<file path="src/rtl/spi_pkg.sv">
// Shared SPI link definitions for transmitter_spi, receiver_spi and their benches.
package spi_pkg;

    localparam int unsigned SPI_WIDTH   = 32;
    localparam int unsigned SPI_CLK_DIV = 4;

    typedef enum logic [1:0] {
        IDLE  = 2'd0,
        SETUP = 2'd1,
        SHIFT = 2'd2,
        HOLD  = 2'd3
    } spi_state_t;

    // Counter width able to hold values 0..n-1, never narrower than one bit.
    function automatic int unsigned cnt_width(input int unsigned n);
        return (n > 1) ? $clog2(n) : 1;
    endfunction

endpackage : spi_pkg

</file>
<file path="src/rtl/spi_tick_gen.sv">
// Divider producing a one-cycle tick every CLK_DIV enabled cycles.
// 'en' is the enable for the coming cycle: the first tick appears CLK_DIV-1
// edges after the edge at which en is first sampled high, so the consumer
// acts exactly CLK_DIV cycles after enabling. en low clears the divider.
module spi_tick_gen
    import spi_pkg::*;
#(
    parameter int unsigned CLK_DIV = SPI_CLK_DIV
) (
    input  logic clk,
    input  logic rst_n,
    input  logic en,
    output logic tick
);

    localparam int unsigned CW = cnt_width(CLK_DIV);
    localparam logic [CW-1:0] CNT_LAST = CW'(CLK_DIV - 1);

    logic [CW-1:0] cnt_q, cnt_d;
    logic          tick_q, tick_d;

    // Count enabled cycles and flag the last one of each period.
    always_comb begin
        cnt_d  = '0;
        tick_d = 1'b0;
        if (en) begin
            if (cnt_q == CNT_LAST) begin
                tick_d = 1'b1;
                cnt_d  = '0;
            end else begin
                cnt_d = cnt_q + CW'(1);
            end
        end
    end

    // Divider state registers.
    always_ff @(posedge clk or negedge rst_n) begin
        if (!rst_n) begin
            cnt_q  <= '0;
            tick_q <= 1'b0;
        end else begin
            cnt_q  <= cnt_d;
            tick_q <= tick_d;
        end
    end

    assign tick = tick_q;

endmodule : spi_tick_gen

</file>
<file path="src/rtl/transmitter_spi.sv">
// SPI mode-0 master: serialises one WIDTH-bit word MSB first per new_sig rising edge.
module transmitter_spi
    import spi_pkg::*;
#(
    parameter int unsigned WIDTH   = SPI_WIDTH,
    parameter int unsigned CLK_DIV = SPI_CLK_DIV
) (
    input  logic             clk,
    input  logic             rst_n,
    input  logic             new_sig,
    input  logic [WIDTH-1:0] in_sig,
    output logic             busy,
    output logic             sig_sent,
    output logic             spi_sclk,
    output logic             spi_mosi,
    output logic             spi_cs_n
);

    localparam int unsigned BCW = cnt_width(WIDTH + 1);
    localparam logic [BCW-1:0] BIT_MAX = BCW'(WIDTH);

    spi_state_t       state_q, state_d;
    // Holds the bits still to be sent after the one currently on spi_mosi.
    logic [WIDTH-2:0] shreg_q, shreg_d;
    logic [BCW-1:0]   bit_cnt_q, bit_cnt_d;
    logic             sclk_q, sclk_d;
    logic             mosi_q, mosi_d;
    logic             cs_n_q, cs_n_d;
    logic             busy_q, busy_d;
    logic             sent_q, sent_d;
    logic             new_sig_q;
    logic             accept_c;
    logic             tick;
    logic             tick_en_c;

    // Rising edge of the request, honoured only while idle.
    assign accept_c  = new_sig & ~new_sig_q & (state_q == IDLE);
    assign tick_en_c = (state_d != IDLE);

    spi_tick_gen #(
        .CLK_DIV (CLK_DIV)
    ) u_tick_gen (
        .clk   (clk),
        .rst_n (rst_n),
        .en    (tick_en_c),
        .tick  (tick)
    );

    // Frame sequencing: next state and next output values.
    always_comb begin
        state_d   = state_q;
        shreg_d   = shreg_q;
        bit_cnt_d = bit_cnt_q;
        sclk_d    = sclk_q;
        mosi_d    = mosi_q;
        cs_n_d    = cs_n_q;
        busy_d    = busy_q;
        sent_d    = 1'b0;

        unique case (state_q)
            IDLE: begin
                busy_d = 1'b0;
                if (accept_c) begin
                    shreg_d   = in_sig[WIDTH-2:0];
                    mosi_d    = in_sig[WIDTH-1];
                    bit_cnt_d = '0;
                    cs_n_d    = 1'b0;
                    busy_d    = 1'b1;
                    state_d   = SETUP;
                end
            end
            SETUP: begin
                if (tick) begin
                    sclk_d    = 1'b1;
                    bit_cnt_d = BCW'(1);
                    state_d   = SHIFT;
                end
            end
            SHIFT: begin
                if (tick) begin
                    if (sclk_q) begin
                        // Falling edge: present the next bit.
                        sclk_d  = 1'b0;
                        mosi_d  = shreg_q[WIDTH-2];
                        shreg_d = shreg_q << 1;
                    end else if (bit_cnt_q == BIT_MAX) begin
                        // Last bit's low half-period done; clock stays low.
                        state_d = HOLD;
                    end else begin
                        sclk_d    = 1'b1;
                        bit_cnt_d = (bit_cnt_q == BIT_MAX) ? bit_cnt_q
                                                           : bit_cnt_q + BCW'(1);
                    end
                end
            end
            HOLD: begin
                if (tick) begin
                    cs_n_d  = 1'b1;
                    mosi_d  = 1'b0;
                    sent_d  = 1'b1;
                    state_d = IDLE;
                end
            end
            default: begin
                state_d = IDLE;
            end
        endcase
    end

    // State and output registers; reset abandons any frame in flight.
    always_ff @(posedge clk or negedge rst_n) begin
        if (!rst_n) begin
            state_q   <= IDLE;
            shreg_q   <= '0;
            bit_cnt_q <= '0;
            sclk_q    <= 1'b0;
            mosi_q    <= 1'b0;
            cs_n_q    <= 1'b1;
            busy_q    <= 1'b0;
            sent_q    <= 1'b0;
            new_sig_q <= 1'b1;
        end else begin
            state_q   <= state_d;
            shreg_q   <= shreg_d;
            bit_cnt_q <= bit_cnt_d;
            sclk_q    <= sclk_d;
            mosi_q    <= mosi_d;
            cs_n_q    <= cs_n_d;
            busy_q    <= busy_d;
            sent_q    <= sent_d;
            new_sig_q <= new_sig;
        end
    end

    assign busy     = busy_q;
    assign sig_sent = sent_q;
    assign spi_sclk = sclk_q;
    assign spi_mosi = mosi_q;
    assign spi_cs_n = cs_n_q;

endmodule : transmitter_spi
</file>
<file path="config.mk">
export PLATFORM = asap7
export DESIGN_NAME = transmitter_spi
export DESIGN_NICKNAME = d
export VERILOG_FILES = /design/src/rtl/spi_pkg.sv /design/src/rtl/spi_tick_gen.sv /design/src/rtl/transmitter_spi.sv
export SDC_FILE = /design/constraint.sdc
export NUM_CORES = 1
export LEC_CHECK = 0
export ABC_AREA = 1
export BUFFER_PORTS_ARGS = -buffer_cell BUFx4_ASAP7_75t_R
export CAP_MARGIN = 20
export CORE_MARGIN = 1
export CORE_UTILIZATION = 45
export CORNER = TC
export CTS_BUF_LIST = BUFx4_ASAP7_75t_R BUFx8_ASAP7_75t_R
export CTS_CLUSTER_SIZE = 20
export DETAILED_ROUTE_END_ITERATION = 8
export PLACE_DENSITY_LB_ADDON = 0.25
export SYNTH_ARGS = -nofsm -noshare
export SYNTH_HDL_FRONTEND = slang
export SYNTH_SLANG_ARGS = --single-unit
</file>
<file path="constraint.sdc">
# times in ps, capacitances in fF
create_clock -name clk -period 310 [get_ports clk]
set_input_delay 31 -clock clk [delete_from_list [all_inputs] [get_ports clk]]
set_output_delay 31 -clock clk [all_outputs]
set_load 0.5 [all_outputs]
</file>
==> metrics, run 1 <==
Max VDD drop=1.82 mV; Non-Filler Instances=443; final hold vios=0; placer congestion estimate=0.516; Yosys cell types=27; placed insts=431; Post-synth top flop=DFFASRHQNx1; vias in the first global route=2680; post-CTS setup buffers=0; Remaining DRCs=0; Req. time, crit path=350 ps; status=finished, final reports clean; post-cts resize count=0; Max Cap Viol=0; RSZ-0062 raised after global routing=false; synthesis-stage register bit count=48; hpwl dp=473 um; die width=11.5 um; Max-Slew Margin vs Limit=48.0%; Vias/cell=6.25; DR pass1 iterations=2; Setup violations, final=0; Post-Synthesis Cell Area=40.9 um2; hold-fix buffers at CTS=3; I/O pin count=40; Ys Warns=1; Ant. Diodes=0; die area=133 um2; Hold/Removal Path Class=primary input to async pin; post-synthesis instance total=287; CP max stage cell=DFFASRHQNx1; Core ar.=86.8 um2; Clk pin slew, worst setup/hold paths=26 ps; Filler cells=472; Clk Latency, worst-skew pair=57 ps; Tmin final=293 ps; largest net degree at the start of global routing=67; CP endpoint kind=flip-flop; Final period util=94.6%; Sum Neg Setup Slack=0 ps; worst path cell trace=NOR2x2, BUFx6f, NOR2x1, AO21x1, OAI21x1; critical path class=flip-flop to flip-flop; share of cells above drive strength 1=21.1%; Die Height=11.5 um; Multi-input gate area=19.6 um2; TritonCTS clock tree=built; vias=2768; Area Growth Syn to Fin=19.7%; CTS H-tree lvls=2; ys async rst share=100%; f_max=3.41 GHz; actual transition at the worst max-transition pin=166 ps; Final Max Slew Viols=0; starting density of the core=47.1%; CP peak stage delay=92 ps; Clock Root Buffer=BUFx4; TritonCTS buffer count=5; CTS Buffer Depth=2; Setup Skew=4.32 ps; startpoint types=flip-flop; # port buffers=39; Worst Path Buf+Inv=1; First DRT Iteration DRCs=112; critical path peak fanout=66; GRT Total Usage=6.54%; static leakage=45.8 nW; Total Wirelength=679 um; PwrDens=5210 nW/um2; register area=18.2 um2; Seq/Total Area, Yosys=44.5%; Mapped Avg Cell Area=0.142 um2; hold_ws=5.71 ps; clock sinks=48; Arr. time, crit path=333 ps; DR WL/cell=1.53 um; # rows=34; CP delay by family, top=flip-flops; first-pass GRT wire length=1180 um; Final Net Count=409; Remaining Overflow, GRT=0; post-route ant nets=0
[layout by cell type (no fill, tap or decap), drive strengths merged]
cell / netlist / layout
AO22: 1 / 1
AOI21: 7 / 7
XOR2: 2 / 2
NAND3: 3 / 3
NOR3: 1 / 1
INV: 27 / 29
OA21: 4 / 4
NAND2: 19 / 19
DFFASRHQN: 48 / 48
BUF: 17 / 56
OAI22: 1 / 1
OAI21: 44 / 44
XNOR2: 1 / 1
OR3: 1 / 1
AO21: 66 / 66
NOR2: 40 / 40
AND2: 3 / 3
OR2: 1 / 1
TIEHI: 1 / 48
[synthesized netlist by cell type, types with 2 or more instances]
cell type	number	area, um2
AND2x2	2	0.175
AO21x1	66	5.77
AOI21x1	7	0.816
BUFx2	7	0.510
BUFx3	5	0.437
BUFx6f	4	0.583
DFFASRHQNx1	48	18.2
INVx1	24	1.05
INVx2	2	0.117
NAND2x1	15	1.31
NAND2x2	4	0.583
NAND3x1	3	0.481
NOR2x1	37	3.24
NOR2x2	3	0.437
OA21x2	4	0.408
OAI21x1	44	5.13
XOR2x2	2	0.321
[final timing paths]
kind / start / to / slack, ps / depth (start not counted)
max in group asynchronous: rst_n / new_sig_q / 245 / 2
setup reg to reg: state_q[1] / shreg_q[20] / 17 / 5
min in group clk: in_sig[25] / shreg_q[25] / 12 / 4
hold / removal: rst_n / u_tick_gen.cnt_q[1] / 6 / 2
hold reg to reg: shreg_q[0] / shreg_q[0] / 55 / 1
setup / recovery: state_q[1] / shreg_q[20] / 17 / 5
[worst register-to-register path, stage by stage, from the launching register on]
cell and delay [ps]:
DFFASRHQNx1 92, NOR2x2 27, BUFx6f 43, NOR2x1 72, AO21x1 29, OAI21x1 13
[sequential cells by signal, indices dropped and copies added (netlist names), 2 cells and up]
name,cells
bit_cnt_q,6
shreg_q,31
state_q,2
u_tick_gen.cnt_q,2
[routing by layer]
layer / GRT usage (%) / part of all wire, % / wire (um) / vias up
M1: - / - / - / 1071
M2: 15.2 / 41 / 277 / 1547
M3: 12.9 / 49 / 331 / 126
M4: 1.91 / 6.8 / 46 / 24
M5: 1.95 / 3.5 / 24 / 0
M6: 0 / 0 / 0 / 0
M7: 0 / 0 / 0 / -
[layout make-up]
class | instances | area share [%]
clock buffers | 6 | 1.25
clock inverters | 2 | 0.268
inverters | 27 | 2.53
multi-input cells | 194 | 40.1
flip-flops and latches | 48 | 37.2
well taps | 68 | 4.05
tie cells | 48 | 4.29
repair buffers | 50 | 10.3
[through the flow]
step	area (um2)	setup slack, ps	power, mW	util [%]
final	48.9	16.8	0.255	56.4
after detailed placement	47.9	26.1	0.164	55.2
after global routing	48.9	9.84	0.261	56.4
after global placement	47.9	31.3	0.164	55.2
after floorplan	42.9	44.1	0.147	-
after CTS	48.8	27.0	0.257	56.3
[logic make-up (layout without fill, tap and decap cells)]
group           Yosys count  count (layout)  synth area share (%)
xor+xnor                  3               3                  1.18
other cells               1              48                 0.107
buf+inv                  44              85                  7.42
simple gates             68              68                  16.4
flops                    48              48                  44.5
compound gates          123             123                  30.4
[power breakdown]
group	leakage (nW)	total [mW]	internal (mW)	switching (mW)
clock network	0.844	0.0946	0.0372	0.0574
logic	36.0	0.0217	0.0106	0.0110
registers	8.98	0.138	0.138	0.000182
No activity file was read; power rests on OpenSTA's default activity.
==> inputs of run 2 (changes only) <==
--- a/config.mk
+++ b/config.mk
@@ -7,14 +7,15 @@
 export LEC_CHECK = 0
 export ABC_AREA = 1
 export BUFFER_PORTS_ARGS = -buffer_cell BUFx4_ASAP7_75t_R
-export CAP_MARGIN = 20
-export CORE_MARGIN = 1
+export CAP_MARGIN = 25
+export CORE_MARGIN = 1.2
 export CORE_UTILIZATION = 45
 export CORNER = TC
 export CTS_BUF_LIST = BUFx4_ASAP7_75t_R BUFx8_ASAP7_75t_R
 export CTS_CLUSTER_SIZE = 20
 export DETAILED_ROUTE_END_ITERATION = 8
 export PLACE_DENSITY_LB_ADDON = 0.25
+export REMOVE_ABC_BUFFERS = 1
 export SYNTH_ARGS = -nofsm -noshare
 export SYNTH_HDL_FRONTEND = slang
 export SYNTH_SLANG_ARGS = --single-unit
==> metrics, run 2 (synthesis results as in run 1) <==
status=finished, final reports clean; static leakage=45.7 nW; CTS H-tree lvls=2; placed insts=431; Remaining DRCs=0; hpwl dp=496 um; fin util=56.4%; DR WL/cell=1.57 um; critical path class=flip-flop to flip-flop; placer congestion estimate=0.533; actual transition at the worst max-transition pin=117 ps; starting density of the core=47.1%; Multi-input gate area=19.6 um2; Ant. Diodes=0; die area=142 um2; first-pass GRT wire length=1160 um; Clk pin slew, worst setup/hold paths=28 ps; register area=18.2 um2; die width=11.9 um; Non-Filler Instances=443; Setup violations, final=0; Biggest register=shreg_q; Area Growth Syn to Fin=19.7%; # port buffers=39; Setup Skew=4.27 ps; final hold vios=0; I/O pin count=40; most common cell after layout, fill and taps aside=AO21x1; f_max=3.42 GHz; Vias/cell=6.21; GRT Total Usage=6.21%; hold-fix buffers at CTS=4; Core ar.=86.8 um2; Tmin final=292 ps; biggest regs=shreg_q x31, bit_cnt_q x6; post-cts resize count=0; post-CTS setup buffers=0; Hold/Removal Path Class=primary input to async pin; DR pass1 iterations=3; vias=2750; startpoint types=flip-flop; First DRT Iteration DRCs=80; Clk Latency, worst-skew pair=60 ps; Req. time, crit path=353 ps; most frequent cells in the layout=AO21x1, DFFASRHQNx1, TIEHIx1; Total Wirelength=696 um; vias in the first global route=2737; critical path peak fanout=32; TritonCTS buffer count=5; RSZ-0062 raised after global routing=false; Max VDD drop=1.77 mV; post-route ant nets=0; Max-Slew Margin vs Limit=63.5%; Final Net Count=409; share of cells above drive strength 1=21.1%; Largest register FFs=31; Clock Root Buffer=BUFx4; PwrDens=5310 nW/um2; # rows=34; CP endpoint kind=flip-flop; clock sinks=48; Max Cap Viol=0; Filler cells=478; Remaining Overflow, GRT=0; Final Max Slew Viols=0; Die Height=11.9 um; CTS Buffer Depth=2; largest net degree at the start of global routing=49; Final period util=94.3%; Arr. time, crit path=336 ps; TritonCTS clock tree=built
==> run 2: cell types whose count changed in the layout (fill, tap and decap cells not counted), sizes merged <==
cell / change
BUF: -1
INV: +1
==> run 2: cell type report <==
cell class                 count  share of cell area [%]
multi-input combinational    194                    40.1
clock inverter                 3                   0.566
inverter                      27                    2.53
tap                           68                    4.05
timing repair buffer          50                    10.2
tie                           48                    4.29
sequential                    48                    37.2
clock buffer                   5                    1.04
==> run 2: power breakdown <==
part / leakage (nW) / internal [mW] / switching (mW)
clock network: 0.929 / 0.0350 / 0.0651
logic: 35.8 / 0.0106 / 0.0110
registers: 8.98 / 0.138 / 0.000178
total: 45.7 / 0.183 / 0.0762
==> run 2: worst paths after layout <==
check	from	endpoint	slack (ps)	cells after the start
worst min register to register	shreg_q[0]	shreg_q[0]	59	1
max in group asynchronous	rst_n	spi_cs_n	249	2
worst max register to register	state_q[0]	shreg_q[30]	18	7
worst min-delay path	rst_n	u_tick_gen.cnt_q[1]	5	2
min in group clk	in_sig[14]	shreg_q[14]	8	4
worst max-delay path	state_q[0]	shreg_q[30]	18	7
==> run 2: per-stage QoR <==
stage | total power [mW] | hold slack [ps] | setup WS (ps) | area (um2) | TNS [ps]
finish | 0.260 | 4.57 | 17.6 | 48.9 | 0
global route | 0.267 | 5.52 | 4.83 | 48.9 | 0
CTS | 0.261 | 5.77 | 17.1 | 48.9 | 0
detailed placement | 0.164 | 46.4 | 21.9 | 47.8 | 0
global placement | 0.164 | 46.4 | 24.8 | 47.8 | 0
floorplan | 0.147 | 4.33 | -106 | 41.1 | -4040
==> run 2: critical path, stage by stage, from the launching register on <==
cell	delay, ps
DFFASRHQNx1	87
INVx3	20
NOR2x2	19
BUFx3	58
NOR2x1	24
AO21x1	28
NAND2x1	13
OA21x2	22
==> run 2: per-layer routing <==
metal  wire length, um  vias to the layer above  GRT usage, %
M7                   0                        -             0
M6                   0                        0             0
M5                  31                        0          1.98
M4                  53                       29          1.77
M3                 354                      119          12.8
M2                 256                     1531          13.7
M1                   -                     1071             -
==> inputs of run 3 (changes only) <==
--- a/config.mk
+++ b/config.mk
@@ -9,7 +9,7 @@
 export BUFFER_PORTS_ARGS = -buffer_cell BUFx4_ASAP7_75t_R
 export CAP_MARGIN = 25
 export CORE_MARGIN = 1.2
-export CORE_UTILIZATION = 45
+export CORE_UTILIZATION = 35
 export CORNER = TC
 export CTS_BUF_LIST = BUFx4_ASAP7_75t_R BUFx8_ASAP7_75t_R
 export CTS_CLUSTER_SIZE = 20
==> metrics, run 3 (synthesis results as in run 1) <==
status=finished, final reports clean; Remaining DRCs=0; biggest regs=shreg_q x31, bit_cnt_q x6; Arr. time, crit path=334 ps; # port buffers=39; Filler cells=592; placer congestion estimate=0.525; worst path cell trace=NOR2x2, BUFx6f, NOR2x1, AO21x1, NAND2x1, OA21x2; CP max stage cell=DFFASRHQNx1; Crit path depth=6; Remaining Overflow, GRT=0; die width=13.2 um; Max Cap Viol=0; Comb power frac=8.4%; Design Power=259 uW; Max VDD drop=2.19 mV; post-route ant nets=0; CP delay by family, top=flip-flops; DR pass1 iterations=2; Setup violations, final=0; clock network fraction of total power=38.4%; Clk pin slew, worst setup/hold paths=28 ps; startpoint types=flip-flop; most frequent cells in the layout=AO21x1, DFFASRHQNx1, TIEHIx1; static leakage=46.1 nW; Ant. Diodes=0; Clk Latency, worst-skew pair=59 ps; Setup Skew=3.66 ps; Biggest register=shreg_q; first-pass GRT wire length=1220 um; share of cells above drive strength 1=21.3%; sequential share of power=53.3%; critical path peak fanout=60; Req. time, crit path=353 ps; switching power=76.2 uW; Tmin final=292 ps; CP peak stage delay=92 ps; GRT Total Usage=5.13%; DR WL/cell=1.59 um; Core ar.=113 um2; CP endpoint kind=flip-flop; critical path class=flip-flop to flip-flop; Area Growth Syn to Fin=21.2%; Vias/cell=6.06; Max-Slew Margin vs Limit=60.3%; First DRT Iteration DRCs=71; TritonCTS clock tree=built; vias=2749; post-cts resize count=0; CTS Buffer Depth=2; Largest register FFs=31; vias in the first global route=2724; Sum Neg Setup Slack=0 ps; Die Height=13.2 um; RSZ-0062 raised after global routing=false; Final Net Count=410; Clock Root Buffer=BUFx4; TritonCTS buffer count=5; Total Wirelength=721 um; worst reg2reg path depth=6; CTS H-tree lvls=2; I/O pin count=40; fin util=43.8%; # rows=39; Hold/Removal Path Class=primary input to async pin; clock sinks=48; largest net degree at the start of global routing=61; Pint=183 uW; placed cell area=48.3 um2; f_max=3.43 GHz; post-CTS setup buffers=0; die area=174 um2; Worst Path Buf+Inv=1; PwrDens=5240 nW/um2; design area=49.5 um2; switching share of power=29.4%; most common cell after layout, fill and taps aside=AO21x1; hold-fix buffers at CTS=4; final hold vios=0; actual transition at the worst max-transition pin=127 ps; Final Max Slew Viols=0; Final period util=94.1%; starting density of the core=36.1%; hpwl dp=503 um
## run 3: stage by stage
step / setup WS [ps] / hold WS [ps] / cells
after floorplan: -106 / 4.33 / 317
after global placement: 25.9 / 46.7 / 442
after detailed placement: 20.3 / 46.8 / 442
after CTS: 20.9 / 6.66 / 454
after global routing: 7.75 / 5.11 / 454
final: 18.4 / 3.99 / 454
## run 3: layer usage
layer / vias to the layer above / wire, um / global-route usage (%)
M7: - / 0 / 0
M6: 0 / 0 / 0
M5: 0 / 24 / 1.52
M4: 27 / 49 / 1.41
M3: 118 / 348 / 9.95
M2: 1531 / 299 / 12.2
M1: 1073 / - / -
## run 3: final timing paths
kind                                 start                  end  slack [ps]
min in group clk                in_sig[15]          shreg_q[15]          10
worst max-delay path            state_q[1]          shreg_q[30]          18
worst max register to register  state_q[1]          shreg_q[30]          18
worst min-delay path                 rst_n  u_tick_gen.cnt_q[0]           4
worst min register to register  shreg_q[0]           shreg_q[0]          54
max in group asynchronous            rst_n            new_sig_q         247
## run 3: power groups by stage
stage	Clock (mW)	Combinational, mW	Sequential [mW]
4_1_cts	0.101	0.0218	0.138
3_3_place_gp	0	0.0209	0.143
2_1_floorplan	0	0.00429	0.143
3_5_place_dp	0	0.0208	0.143
6_report	0.0996	0.0217	0.138
5_1_grt	0.107	0.0230	0.138
## run 3: final cells by class
class / instances / area, um2 / share of cell area, %
Clock buffer: 5 / 0.510 / 1.03
Multi-Input combinational cell: 194 / 19.6 / 39.6
Timing Repair Buffer: 51 / 5.15 / 10.4
Sequential cell: 48 / 18.2 / 36.7
Tap cell: 78 / 2.27 / 4.59
Tie cell: 48 / 2.10 / 4.24
Inverter: 27 / 1.24 / 2.50
Clock inverter: 3 / 0.467 / 0.942
